$ cat config.mk
export PLATFORM = ihp-sg13g2
export DESIGN_NAME = hazard_stall_unit_flat
export DESIGN_NICKNAME = d
export VERILOG_FILES = /design/src/rtl/hazard_stall_unit_if.sv /design/src/rtl/hazard_stall_unit.sv /design/src/flat_wrapper.sv
export SDC_FILE = /design/constraint.sdc
export NUM_CORES = 1
export LEC_CHECK = 0
export ABC_AREA = 0
export BUFFER_PORTS_ARGS = -buffer_cell sg13g2_buf_4
export CAP_MARGIN = 20
export CORE_ASPECT_RATIO = 0.6
export CORE_MARGIN = 24
export CORE_UTILIZATION = 56
export CTS_CLUSTER_SIZE = 4
export DETAILED_ROUTE_END_ITERATION = 16
export PLACE_DENSITY_LB_ADDON = 0.2
export SLEW_MARGIN = 20
export SYNTH_ARGS = -nofsm -noshare
export SYNTH_HDL_FRONTEND = slang
export SYNTH_SLANG_ARGS = --single-unit
$ cat constraint.sdc
create_clock -name clock -period 1.5 [get_ports clock]
set_input_delay 0.15 -clock clock [delete_from_list [all_inputs] [get_ports clock]]
set_output_delay 0.15 -clock clock [all_outputs]
set_load 0.005 [all_outputs]
$ cat src/rtl/hazard_stall_unit_if.sv
// rtl/hazard_stall_unit_if.sv - pipeline hazard signal bundle between datapath and stall unit
interface hazard_stall_unit_if;
  logic        idexmemread;
  logic [4:0]  idexrt;
  logic [4:0]  ifidrs;
  logic [4:0]  ifidrt;
  logic        ifidusesrt;
  logic        branchtaken;
  logic        exmemaccess;
  logic        dmemready;
  logic        pcwrite;
  logic        ifidwrite;
  logic        idexbubble;
  logic        ifidflush;
  logic        freeze;
  logic [1:0]  state;
  logic [15:0] stallcycles;
  logic [7:0]  flushcount;
  logic        memtimeout;

  modport master (
    output idexmemread, idexrt, ifidrs, ifidrt, ifidusesrt,
           branchtaken, exmemaccess, dmemready,
    input  pcwrite, ifidwrite, idexbubble, ifidflush, freeze,
           state, stallcycles, flushcount, memtimeout
  );

  modport slave (
    input  idexmemread, idexrt, ifidrs, ifidrt, ifidusesrt,
           branchtaken, exmemaccess, dmemready,
    output pcwrite, ifidwrite, idexbubble, ifidflush, freeze,
           state, stallcycles, flushcount, memtimeout
  );
endinterface

$ cat src/rtl/hazard_stall_unit.sv
// rtl/hazard_stall_unit.sv - load-use / branch / memory-wait stall control with statistics
module hazard_stall_unit (
  input  logic                  clock,
  input  logic                  reset,
  hazard_stall_unit_if.slave    bus
);

  typedef enum logic [1:0] {
    RUN     = 2'd0,
    LUSTALL = 2'd1,
    MEMWAIT = 2'd2,
    BRFLUSH = 2'd3
  } state_t;

  state_t      cur_state;
  logic [15:0] stall_cnt;
  logic [7:0]  flush_cnt;
  logic [7:0]  memwait_cnt;
  logic        timeout_flag;

  logic memstall;
  logic rt_match;
  logic loaduse;
  logic branch_flush;

  assign memstall = bus.exmemaccess & ~bus.dmemready;

  assign rt_match = (bus.idexrt == bus.ifidrs) |
                    (bus.ifidusesrt & (bus.idexrt == bus.ifidrt));

  // The bubble already inserted covers the hazard, so a repeat match while
  // stalled must not insert a second one.
  assign loaduse = bus.idexmemread & (bus.idexrt != 5'd0) & rt_match &
                   (cur_state != LUSTALL);

  // A frozen EX stage means a taken branch is not acted on yet.
  assign branch_flush = bus.branchtaken & ~memstall;

  always_comb begin
    bus.pcwrite    = 1'b1;
    bus.ifidwrite  = 1'b1;
    bus.idexbubble = 1'b0;
    bus.ifidflush  = 1'b0;
    bus.freeze     = 1'b0;
    if (reset) begin
      bus.pcwrite    = 1'b0;
      bus.ifidwrite  = 1'b0;
      bus.idexbubble = 1'b1;
      bus.ifidflush  = 1'b1;
    end else if (memstall) begin
      bus.freeze     = 1'b1;
      bus.pcwrite    = 1'b0;
      bus.ifidwrite  = 1'b0;
    end else if (bus.branchtaken) begin
      bus.ifidflush  = 1'b1;
      bus.idexbubble = 1'b1;
    end else if (loaduse) begin
      bus.pcwrite    = 1'b0;
      bus.ifidwrite  = 1'b0;
      bus.idexbubble = 1'b1;
    end
  end

  always_ff @(posedge clock) begin
    if (reset) begin
      cur_state    <= RUN;
      stall_cnt    <= 16'd0;
      flush_cnt    <= 8'd0;
      memwait_cnt  <= 8'd0;
      timeout_flag <= 1'b0;
    end else begin
      if (memstall)
        cur_state <= MEMWAIT;
      else if (bus.branchtaken)
        cur_state <= BRFLUSH;
      else if (loaduse)
        cur_state <= LUSTALL;
      else
        cur_state <= RUN;

      if (!bus.pcwrite && stall_cnt != 16'hFFFF)
        stall_cnt <= stall_cnt + 16'd1;

      if (branch_flush && flush_cnt != 8'hFF)
        flush_cnt <= flush_cnt + 8'd1;

      if (memstall) begin
        if (memwait_cnt != 8'hFF)
          memwait_cnt <= memwait_cnt + 8'd1;
        if (memwait_cnt == 8'hFE)
          timeout_flag <= 1'b1;
      end else begin
        memwait_cnt <= 8'd0;
      end
    end
  end

  assign bus.state       = cur_state;
  assign bus.stallcycles = stall_cnt;
  assign bus.flushcount  = flush_cnt;
  assign bus.memtimeout  = timeout_flag;

endmodule

$ cat src/flat_wrapper.sv
// flat-port wrapper written by rule: the top's interface ports become plain ports
module hazard_stall_unit_flat 
  (clock, reset, bus_idexmemread, bus_idexrt, bus_ifidrs, bus_ifidrt, bus_ifidusesrt, bus_branchtaken, bus_exmemaccess, bus_dmemready, bus_pcwrite, bus_ifidwrite, bus_idexbubble, bus_ifidflush, bus_freeze, bus_state, bus_stallcycles, bus_flushcount, bus_memtimeout);
  hazard_stall_unit_if bus_i ();
  input  logic clock;
  input  logic reset;
  input wire logic [$bits(bus_i.idexmemread)-1:0] bus_idexmemread;
  input wire logic [$bits(bus_i.idexrt)-1:0] bus_idexrt;
  input wire logic [$bits(bus_i.ifidrs)-1:0] bus_ifidrs;
  input wire logic [$bits(bus_i.ifidrt)-1:0] bus_ifidrt;
  input wire logic [$bits(bus_i.ifidusesrt)-1:0] bus_ifidusesrt;
  input wire logic [$bits(bus_i.branchtaken)-1:0] bus_branchtaken;
  input wire logic [$bits(bus_i.exmemaccess)-1:0] bus_exmemaccess;
  input wire logic [$bits(bus_i.dmemready)-1:0] bus_dmemready;
  output wire logic [$bits(bus_i.pcwrite)-1:0] bus_pcwrite;
  output wire logic [$bits(bus_i.ifidwrite)-1:0] bus_ifidwrite;
  output wire logic [$bits(bus_i.idexbubble)-1:0] bus_idexbubble;
  output wire logic [$bits(bus_i.ifidflush)-1:0] bus_ifidflush;
  output wire logic [$bits(bus_i.freeze)-1:0] bus_freeze;
  output wire logic [$bits(bus_i.state)-1:0] bus_state;
  output wire logic [$bits(bus_i.stallcycles)-1:0] bus_stallcycles;
  output wire logic [$bits(bus_i.flushcount)-1:0] bus_flushcount;
  output wire logic [$bits(bus_i.memtimeout)-1:0] bus_memtimeout;
  assign bus_i.idexmemread = bus_idexmemread;
  assign bus_i.idexrt = bus_idexrt;
  assign bus_i.ifidrs = bus_ifidrs;
  assign bus_i.ifidrt = bus_ifidrt;
  assign bus_i.ifidusesrt = bus_ifidusesrt;
  assign bus_i.branchtaken = bus_branchtaken;
  assign bus_i.exmemaccess = bus_exmemaccess;
  assign bus_i.dmemready = bus_dmemready;
  assign bus_pcwrite = bus_i.pcwrite;
  assign bus_ifidwrite = bus_i.ifidwrite;
  assign bus_idexbubble = bus_i.idexbubble;
  assign bus_ifidflush = bus_i.ifidflush;
  assign bus_freeze = bus_i.freeze;
  assign bus_state = bus_i.state;
  assign bus_stallcycles = bus_i.stallcycles;
  assign bus_flushcount = bus_i.flushcount;
  assign bus_memtimeout = bus_i.memtimeout;
  hazard_stall_unit u_core (.clock(clock), .reset(reset), .bus(bus_i));
endmodule
# Word level (Yosys, flattened, before mapping)

Index checks and enable logic that the tools add are counted.

Input port bits: 22
Bits in registers: 35
Output and inout port bits: 32
Word-level logic and storage cells: 48

Reductions and logical operators: 7
Add/subtract/negate cells: 3
Eq/ne operators: 7
Bitwise logic cells: 9
Muxes and demuxes: 16

Operators by type and width:

| operator              | number |
|---|---|
| $add 16x1->16 const B | 1 |
| $add 8x1->8 const B   | 2 |
| $ne 16x16->1 const B  | 1 |
| $ne 8x8->1 const B    | 2 |
| $mux 1                | 14 |
| $eq 5x5->1            | 2 |
| $eq 8x8->1 const B    | 1 |
| $and 1x1->1           | 6 |
| $reduce_bool 5->1     | 1 |
| $mux 2                | 2 |
| $reduce_or 2->1       | 2 |
| $logic_and 1x1->1     | 2 |
| $ne 2x1->1 const B    | 1 |
| $not 1->1             | 2 |
| $reduce_and 2->1      | 1 |
| $logic_not 1->1       | 1 |
| $or 1x1->1            | 1 |

# Depth between registers and ports, before layout

Gate-level depths: netlist of run 1.

Depth in word-level cells: 11
Gate-level depth with buffers: 7
Depth with buffers taken out: 5

# Worst setup path after synthesis of run 1

No wires, ideal clock.

Kind: register to register
Start point: register u_core.stall_cnt[2], in the netlist u_core.bus.stallcycles[2]
End point: register u_core.stall_cnt[12], in the netlist u_core.bus.stallcycles[12]
Arrival time: 1.010 ns
Library setup time: 0.122 ns
Data required time: 1.378 ns
Cell stages (with the launch flop): 6
Buffers on the path: 0
Setup slack: 0.368 ns
Path through: dfrbpq_1 > nand4_1 > nor4_2 > nand3_1 > o21ai_1 > mux2_1

Cells in the longest elaborated chain, start to end: 2
Elaborated cells on any way between the ends: 3
Those cells by class: add/sub (1); eq/ne (1); reduce/logical (1)

RTL lines:

| element                                                               | line                    | source |
|---|---|---|
| start, declared                                                       | hazard_stall_unit.sv:16 | `logic [15:0] stall_cnt;` |
| start signal, assigned                                                | hazard_stall_unit.sv:82 | `stall_cnt <= stall_cnt + 16'd1;` |
| parallel branches: the longest is 2 deep, another holds $add 16x1->16 | n/a                     |  |

Parallel ways; which one is timed is not known.
A chain may end at the register's enable or synchronous reset.

# Worst setup path after layout of run 1

Start point: register u_core.stall_cnt[0], in the netlist u_core.bus.stallcycles[0]
End point: register u_core.stall_cnt[12], in the netlist u_core.bus.stallcycles[12]

The elaborated chain is that of the path after synthesis.

==> out/results.ini, run 1 <==
[run_status]
run_status = finished clean

[worst_hold_path]
hp-class = primary input to flop
holdPathStages = 3
min-delay-start = bus_branchtaken
holdPathEnd = u_core.bus.state[1]$_SDFF_PP0_

[sta]
finalCriticalPeriod_ns = 1.36
setup_viol = 0
tightest_slew_ns = 0.323
setup-tns-final_ns = 0
rsz0062_at_grt = false
report.final.slew_viol_count = 0
hold_ws_ns = 0.154
final_hold_viol_count = 0
drv_fanout = 0
fmax_mhz = 733
slew-limit-headroom_pct = 87.1
fin_crit_sh_pct = 90.9
finClkSkew_ns = 0.00570

[placed_design]
gp_congestion = 0.581
portBuffers = 53
dp_hpwl_um = 7090

[clocking]
cts_root_buf = buf_4
cts.sinks = 35
clk_pin_slew_ns = 0.04
htreeDepth = 3
cts_buffers = 9
cts.path.max_buffers = 2
clk_latency_ns = 0.23
cts_tree = done

[run]
cap_violations = 0

[global_routing]
grt_pass1_vias = 2188
grt_max_degree = 9
antenna_found_initial = 0
overflow = 0
grt_pass1_wl_um = 13700
grt_usage_pct = 6.83

[yosys]
ys_seq_area_share_pct = 41.9
ys.flop_type = dfrbpq_1
yosysWarningCount = 1
syn-cell-area_um2 = 4090
synth-seq-cells = 35
synth.top_cell.area_share_pct = 41.9
synth.avg_cell_area_um2 = 15.1
yosys.cell_count.top_type = dfrbpq_1
synthTopCellsByCount = dfrbpq_1 (35), nor2_1 (31), nand3_1 (22)
synth.distinct_cells = 32
synth_area_leaders = dfrbpq_1 (42%), mux2_1 (6.2%), nor2_1 (5.5%)
synth_cells = 270
synth_top_area_cell = dfrbpq_1

[power]
ir_worst_vdd_mv = 2.69
powerDensity_nw_per_um2 = 362
power.switching_mw = 0.329
p_total_mw = 1.92
netSwitchingFraction_pct = 17.2
seq_power_share_pct = 67.2
combPwrFrac_pct = 8.6
p_clk_share_pct = 24.2
p_int_mw = 1.59
total_leakage_power_nw = 116

[floorplanning]
die_h_um = 114
core-area_um2 = 6650
n_tap_cell = 0
io_pins = 54
fp.dieW_um = 158
rows = 16
floorplan.initialDensity_pct = 61.5
die-area_um2 = 18100

[detailed_routing]
dr.pass1.iters = 4
routed.top_layer = Metal4
wl_metal2_um = 3890
via_count = 2160
postRouteAntennaNets = 0
wl_metal3_um = 4710
totalWireLength_um = 8790
wl_metal4_um = 186
drc_errors = 0
drtIter0Drc = 128
vias_per_cell = 5.64
routedWlPerCell_um = 22.9

[critical_path]
crit_fanout = 8
endpoint_kind = flop
crit_arrival_ns = 1.47
r2r_cells = 5
required_ns = 1.61
r2r-end = u_core.bus.stallcycles[12]$_SDFFE_PP0P_
rrSetupSlack_ns = 0.14
r2r_start = u_core.bus.stallcycles[0]$_SDFFE_PP0P_
critical_path_class = flop to flop
startpoint_type = flop

[finish]
syn_to_final_growth_pct = 29.5
drive_gt1_share_pct = 17.5
fillers = 293
num-nets-final = 402
final_util_pct = 79.7
antennaDiodeCount = 0

==> worst max-delay path by stage <==
| stage | endpoint | startpoint | cells past startpoint |
|---|---|---|---|
| floorplan | u_core.bus.stallcycles[12]$_SDFFE_PP0P_ | u_core.bus.stallcycles[2]$_SDFFE_PP0P_ | 5 |
| finish | u_core.bus.stallcycles[12]$_SDFFE_PP0P_ | u_core.bus.stallcycles[0]$_SDFFE_PP0P_ | 5 |
| detailed placement | u_core.bus.stallcycles[3]$_SDFFE_PP0P_ | bus_idexrt[3] | 7 |
| global route | u_core.bus.stallcycles[11]$_SDFFE_PP0P_ | u_core.bus.stallcycles[0]$_SDFFE_PP0P_ | 5 |
| global placement | u_core.bus.stallcycles[12]$_SDFFE_PP0P_ | u_core.bus.stallcycles[0]$_SDFFE_PP0P_ | 5 |
| CTS | bus_idexbubble | u_core.bus.state[1]$_SDFF_PP0_ | 6 |
==> metal layers <==
layer   global-route usage (%)  up-vias
Metal3                    12.8       48
Metal1                       -     1151
Metal4                       0        0
Metal5                       0        -
Metal2                    14.7      961
==> through the flow <==
step                cell area, µm²  setup WS [ns]  std cells
detailed placement            5100          0.130        364
finish                        5300          0.137        383
global placement              5100          0.173        364
CTS                           5260         0.0109        378
global route                  5300         0.0525        383
floorplan                     4340          0.368        304
==> worst max-delay path: stages, from the launching register on <==
cell and delay [ns]:
dfrbpq_1 0.27, nand4_1 0.32, nor4_2 0.25, nand3_1 0.12, o21ai_1 0.11, mux2_1 0.17
==> power groups by stage <==
stage	registers [mW]	logic [mW]	clock network [mW]
2_1_floorplan	1.30	0.0792	0
3_3_place_gp	1.30	0.155	0
3_5_place_dp	1.30	0.159	0
4_1_cts	1.29	0.160	0.471
5_1_grt	1.29	0.183	0.516
6_report	1.29	0.164	0.465
==> registers in the layout, indices dropped and copies added (netlist names) <==
name and count:
u_core.memwait_cnt 8, u_core.bus.stallcycles 16, u_core.bus.memtimeout 1, u_core.bus.state 2
u_core.bus.flushcount 8
==> cells in the final DEF (no fill, tap or decap), drive strengths merged <==
cell	count
nand4	11
nand3b	1
nor4	7
o21ai	17
tiehi	35
a21o	1
a21oi	15
nor2b	14
buf	89
nor2	32
or3	3
nand2	15
a22oi	1
or2	1
nand2b	3
dfrbpq	35
mux2	14
xnor2	9
inv	19
and2	8
a221oi	1
nand3	22
and4	9
xor2	9
nor3	11
and3	1
==> cell type report <==
cell class              count  area (µm²)  area share [%]
clock buffers               9         131            2.47
clock inverters             5        27.2           0.514
multi-input cells         205        2130            40.1
tie cells                  35         254            4.79
flip-flops and latches     35        1710            32.4
repair buffers             80         967            18.3
inverters                  14        78.0            1.47
==> cell families (layout without fill, tap and decap cells) <==
logic type / Yosys count / after routing / share of synthesized area (%)
other cells: 1 / 35 / 0.177
simple gates: 138 / 138 / 31.4
mux: 14 / 14 / 6.21
buf+inv: 29 / 108 / 5.90
compound gates: 35 / 35 / 8.03
xor+xnor: 18 / 18 / 6.39
flops: 35 / 35 / 41.9
==> what timing repair did <==
action                     4_1_cts  5_1_grt
setup endpoints to repair        0        2
gates resized for setup          0        1
hold buffers                     0        0
setup buffers                    0        5
hold endpoints to repair         0        0
Note: power is estimated with default switching activity, not from simulation.
==> run 2: changes to the inputs <==
--- a/config.mk
+++ b/config.mk
@@ -10,9 +10,10 @@
 export CAP_MARGIN = 20
 export CORE_ASPECT_RATIO = 0.6
 export CORE_MARGIN = 24
-export CORE_UTILIZATION = 56
+export CORE_UTILIZATION = 52
 export CTS_CLUSTER_SIZE = 4
 export DETAILED_ROUTE_END_ITERATION = 16
+export HOLD_SLACK_MARGIN = 0.08
 export PLACE_DENSITY_LB_ADDON = 0.2
 export SLEW_MARGIN = 20
 export SYNTH_ARGS = -nofsm -noshare
==> out/results.ini, run 2 (same netlist as run 1, synthesis figures left out) <==
[placed_design]
gp_congestion = 0.585  ; +0.72%
portBuffers = 53  ; unchanged
placed_cells_incl_taps = 364  ; unchanged
dpl_cell_area_um2 = 5100  ; about the same
post-place-ws_ns = 0.134  ; +0.00372 ns
dp_hpwl_um = 7330  ; +3.3%

[detailed_routing]
drc_errors = 0  ; unchanged
routed.top_layer = Metal4
wl_metal3_um = 4440  ; -5.8%
dr.pass1.iters = 4  ; unchanged
drtIter0Drc = 101  ; -21%
vias_per_cell = 5.68  ; +0.79%
routedWlPerCell_um = 23.5  ; +2.2%
totalWireLength_um = 8910  ; +1.4%
wl_metal2_um = 4290  ; +10%
via_count = 2160  ; unchanged
postRouteAntennaNets = 0  ; unchanged
wl_metal4_um = 180  ; -3.2%

[sta]
report.final.slew_viol_count = 0  ; unchanged
tightest_slew_ns = 0.341  ; +0.0178 ns
drv_fanout = 0  ; unchanged
fin_crit_sh_pct = 92.5  ; +1.6 points
finalCriticalPeriod_ns = 1.39  ; +0.0234 ns
fmax_mhz = 721  ; -1.7%
final_hold_viol_count = 0  ; unchanged
layout_setup_ws_ns = 0.113  ; -0.0234 ns
slew-limit-headroom_pct = 86.4  ; -0.71 points
hold_ws_ns = 0.159  ; +0.00532 ns
setup_viol = 0  ; unchanged
finClkSkew_ns = 0.00851  ; +0.00281 ns

[clocking]
htreeDepth = 3  ; unchanged
cts.path.max_buffers = 2  ; unchanged
cts_root_buf = buf_4
cts_buffers = 9  ; unchanged
clk_latency_ns = 0.23  ; about the same
cts.sinks = 35  ; unchanged
clk_pin_slew_ns = 0.04  ; about the same
ctsHoldBuffers = 0  ; unchanged
cts_tree = done

[critical_path]
required_ns = 1.61  ; about the same
startpoint_type = flop
crit_arrival_ns = 1.50  ; +0.03 ns
critical_path_class = flop to flop
crit_fanout = 7  ; -1
endpoint_kind = flop

[power]
powerDensity_nw_per_um2 = 362  ; about the same
ir_worst_vdd_mv = 3.39  ; +26%
total_leakage_power_nw = 156  ; +35%

[global_routing]
grt_pass1_vias = 2208  ; +0.91%
grt_usage_pct = 6.42  ; -0.41 points
grt_max_degree = 9  ; unchanged
antenna_found_initial = 0  ; unchanged
overflow = 0  ; unchanged
grt_pass1_wl_um = 13900  ; +1.8%

[finish]
num-nets-final = 399  ; -0.75%
register_area_um2 = 1710  ; unchanged
largest_reg_flops = 16  ; unchanged
drive_gt1_share_pct = 17.9  ; +0.40 points
multi_input_comb_area_um2 = 2130  ; unchanged
antennaDiodeCount = 0  ; unchanged
final_util_pct = 72.0  ; -7.7 points
final_common_cell = buf_4
layout_common_cells = buf_4 (63), dfrbpq_1 (35), tiehi (35)
fillers = 360  ; +23%
finalNonFillerCells = 380  ; -0.78%
design_area_um2 = 5280  ; -0.27%
syn_to_final_growth_pct = 29.2

[floorplanning]
fp.dieW_um = 162  ; +2.6%
die_h_um = 117  ; +2.2%
core-area_um2 = 7340  ; +10%
io_pins = 54  ; unchanged
die-area_um2 = 19000  ; +4.9%
floorplan.initialDensity_pct = 55.7  ; -5.8 points
rows = 17  ; +1
n_tap_cell = 0  ; unchanged

[run]
cap_violations = 0  ; unchanged

[run_status]
run_status = finished clean

[worst_hold_path]
hp-class = primary input to flop

[run 2: power breakdown]
group	internal (mW)	total, mW	switching [mW]
Combinational	0.0802	0.163	0.0830
Clock	0.230	0.462	0.232
Sequential	1.28	1.29	0.0111
Total	1.59	1.91	0.326
[run 2: cell type report]
cell class	instances	share of cell area (%)
repair buffers	77	18.1
clock buffers	9	2.47
clock inverters	5	0.515
flip-flops and latches	35	32.5
tie cells	35	4.81
inverters	14	1.44
multi-input cells	205	40.2
[run 2: worst paths after layout]
| check | startpoint | endpoint | slack (ns) | depth (start not counted) |
|---|---|---|---|---|
| min reg2reg | u_core.bus.memtimeout$_SDFFE_PP0P_ | u_core.bus.memtimeout$_SDFFE_PP0P_ | 0.30 | 2 |
| min | bus_branchtaken | u_core.bus.state[1]$_SDFF_PP0_ | 0.16 | 3 |
| max reg2reg | u_core.bus.stallcycles[2]$_SDFFE_PP0P_ | u_core.bus.stallcycles[12]$_SDFFE_PP0P_ | 0.11 | 5 |
| max | u_core.bus.stallcycles[2]$_SDFFE_PP0P_ | u_core.bus.stallcycles[12]$_SDFFE_PP0P_ | 0.11 | 5 |
[run 2: what timing repair did]
item,in CTS,in global routing
setup buffers,0,2
resized for setup,0,1
setup endpoints to repair,0,8
[run 2: metal layers]
layer / GRT usage, % / vias up
Metal2: 14.7 / 961
Metal1: - / 1146
Metal5: 0 / -
Metal4: 0 / 0
Metal3: 11.3 / 53
[run 2: metrics by stage]
| step | TNS (ns) | power [mW] |
|---|---|---|
| 3_3_place_gp | 0 | 1.46 |
| 4_1_cts | 0 | 1.92 |
| 6_report | 0 | 1.91 |
| 3_5_place_dp | 0 | 1.46 |
| 5_1_grt | -0.00328 | 1.98 |
| 2_1_floorplan | 0 | 1.38 |
[run 2: critical path, stage by stage, from the launching register on]
cell and delay, ns:
dfrbpq_1 0.26, nand4_1 0.30, nor4_2 0.26, nand3_1 0.12
o21ai_1 0.15, mux2_1 0.19
==> run 3: changes to the inputs <==
--- a/config.mk
+++ b/config.mk
@@ -6,7 +6,7 @@
 export NUM_CORES = 1
 export LEC_CHECK = 0
 export ABC_AREA = 0
-export BUFFER_PORTS_ARGS = -buffer_cell sg13g2_buf_4
+export BUFFER_PORTS_ARGS = -buffer_cell sg13g2_buf_2
 export CAP_MARGIN = 20
 export CORE_ASPECT_RATIO = 0.6
 export CORE_MARGIN = 24
==> out/results.ini, run 3 (same netlist as run 1, synthesis figures left out) <==
[run_status]
run_status = finished clean

[finish]
layout_common_cells = buf_2 (54), dfrbpq_1 (35), tiehi (35)
syn_to_final_growth_pct = 21.9
register_area_um2 = 1710  ; unchanged
multi_input_comb_area_um2 = 2130  ; unchanged
num-nets-final = 399  ; unchanged
antennaDiodeCount = 0  ; unchanged
drive_gt1_share_pct = 17.4  ; -0.53 points
final_common_cell = buf_2
fillers = 392  ; +8.9%
largest_reg_flops = 16  ; unchanged

[worst_hold_path]
holdPathStages = 2  ; -1
min-delay-start = reset
hp-class = primary input to flop
holdPathEnd = u_core.bus.stallcycles[15]$_SDFFE_PP0P_

[run]
cap_violations = 0  ; unchanged

[clocking]
cts.sinks = 35  ; unchanged
cts_tree = done
cts-resized-gates = 0  ; unchanged
clk_latency_ns = 0.23  ; about the same
cts_root_buf = buf_4
cts_buffers = 9  ; unchanged
htreeDepth = 3  ; unchanged
clk_pin_slew_ns = 0.04  ; about the same
cts.path.max_buffers = 2  ; unchanged

[power]
power.switching_mw = 0.327  ; +0.39%
seq_power_share_pct = 67.9  ; +0.6 points
netSwitchingFraction_pct = 17.3  ; +0.24 points
p_int_mw = 1.57  ; -1.3%
p_clk_share_pct = 24.5  ; +0.4 points
combPwrFrac_pct = 7.6  ; -0.9 points
powerDensity_nw_per_um2 = 380  ; +4.9%
total_leakage_power_nw = 163  ; +4.5%
ir_worst_vdd_mv = 6.60  ; +95%

[floorplanning]
rows = 17  ; unchanged
die-area_um2 = 19000  ; unchanged
fp.dieW_um = 162  ; unchanged
floorplan.initialDensity_pct = 55.7  ; unchanged
core-area_um2 = 7340  ; unchanged
n_tap_cell = 0  ; unchanged
io_pins = 54  ; unchanged
die_h_um = 117  ; unchanged

[global_routing]
grt_pass1_wl_um = 13500  ; -3.0%
antenna_found_initial = 0  ; unchanged
grt_usage_pct = 6.27  ; -0.15 points
overflow = 0  ; unchanged
grt_pass1_vias = 2159  ; -2.2%
grt_max_degree = 9  ; unchanged

[sta]
finClkSkew_ns = 0.00646  ; -0.00205 ns
final_hold_viol_count = 0  ; unchanged
setup-tns-final_ns = 0  ; unchanged
tightest_slew_ns = 0.365  ; +0.0245 ns
fmax_mhz = 730  ; +1.2%
layout_setup_ws_ns = 0.130  ; +0.0168 ns
fin_crit_sh_pct = 91.3  ; -1.1 points
report.final.slew_viol_count = 0  ; unchanged
rsz0062_at_grt = false
drv_fanout = 0  ; unchanged
setup_viol = 0  ; unchanged
slew-limit-headroom_pct = 85.4  ; -0.98 points
finalCriticalPeriod_ns = 1.37  ; -0.0168 ns

[detailed_routing]
routedWlPerCell_um = 22.7  ; -3.3%
totalWireLength_um = 8610  ; -3.3%
drtIter0Drc = 122  ; +21%
dr.pass1.iters = 4  ; unchanged
via_count = 2068  ; -4.3%
postRouteAntennaNets = 0  ; unchanged
drc_errors = 0  ; unchanged
vias_per_cell = 5.44  ; -4.3%

[placed_design]
gp_congestion = 0.593  ; +1.4%
portBuffers = 53  ; unchanged
dp_hpwl_um = 7010  ; -4.3%
post-place-ws_ns = 0.112  ; -0.0212 ns

[critical_path]
crit_fanout = 8  ; +1
critical_path_class = flop to flop
crit_arrival_ns = 1.48  ; -0.02 ns
r2r-end = u_core.bus.stallcycles[10]$_SDFFE_PP0P_
r2r_cells = 6  ; +1
rrSetupSlack_ns = 0.13  ; +0.02 ns
required_ns = 1.61  ; about the same
startpoint_type = flop
r2r_start = u_core.bus.stallcycles[2]$_SDFFE_PP0P_
endpoint_kind = flop

==> run 3: cell count changes in the layout (fill, tap and decap cells not counted) <==
cell / previous run / this run
buf_1: 21 / 23
buf_2: 2 / 54
buf_4: 63 / 9
==> run 3: area by class of cell <==
type / count / area share [%]
Sequential cell: 35 / 34.4
Clock inverter: 5 / 0.546
Timing Repair Buffer: 77 / 13.2
Multi-Input combinational cell: 205 / 42.6
Inverter: 14 / 1.53
Tie cell: 35 / 5.09
Clock buffer: 9 / 2.62
==> run 3: power groups by stage <==
stage / clock network, mW / registers [mW] / logic (mW)
final: 0.464 / 1.29 / 0.144
after global routing: 0.519 / 1.29 / 0.162
after floorplan: 0 / 1.30 / 0.0792
after CTS: 0.471 / 1.29 / 0.140
after detailed placement: 0 / 1.30 / 0.139
after global placement: 0 / 1.30 / 0.135
==> run 3: how the worst max path moves through the flow <==
stage,from,endpoint,slack (ns),cells past startpoint
floorplan,u_core.bus.stallcycles[2]$_SDFFE_PP0P_,u_core.bus.stallcycles[12]$_SDFFE_PP0P_,0.37,5
global placement,bus_idexrt[0],u_core.bus.stallcycles[3]$_SDFFE_PP0P_,0.14,7
detailed placement,bus_idexrt[0],u_core.bus.stallcycles[1]$_SDFFE_PP0P_,0.11,7
CTS,u_core.bus.state[1]$_SDFF_PP0_,bus_idexbubble,0.03,6
global route,u_core.bus.stallcycles[2]$_SDFFE_PP0P_,u_core.bus.stallcycles[2]$_SDFFE_PP0P_,0.03,6
finish,u_core.bus.stallcycles[2]$_SDFFE_PP0P_,u_core.bus.stallcycles[10]$_SDFFE_PP0P_,0.13,6
==> run 3: critical path: stages, from the launching register on <==
cell,delay (ns)
dfrbpq_1,0.26
and4_2,0.26
nand4_1,0.22
buf_1,0.20
nand4_1,0.09
o21ai_1,0.07
mux2_1,0.15
==> run 3: routing by layer <==
| layer | wire [µm] | share of wire [%] | GRT usage, % | vias to the layer above |
|---|---|---|---|---|
| Metal1 | - | - | - | 1145 |
| Metal2 | 4150 | 48 | 13.9 | 900 |
| Metal3 | 4370 | 51 | 11.4 | 23 |
| Metal4 | 89 | 1.0 | 0 | 0 |
| Metal5 | 0 | 0 | 0 | - |
==> run 3: metrics by stage <==
stage	hold slack [ns]	area [µm²]	instances	power, mW	util (%)
CTS	0.120	4960	376	1.90	67.5
global placement	0.279	4800	362	1.44	65.3
global route	0.118	4990	380	1.97	67.9
detailed placement	0.283	4800	362	1.44	65.3
floorplan	0.269	4340	304	1.38	-
finish	0.118	4990	380	1.89	67.9
==> run 3: repair_timing <==
action,4_1_cts,5_1_grt
setup endpoints to repair,0,1
setup buffers,0,4
hold buffers,0,0
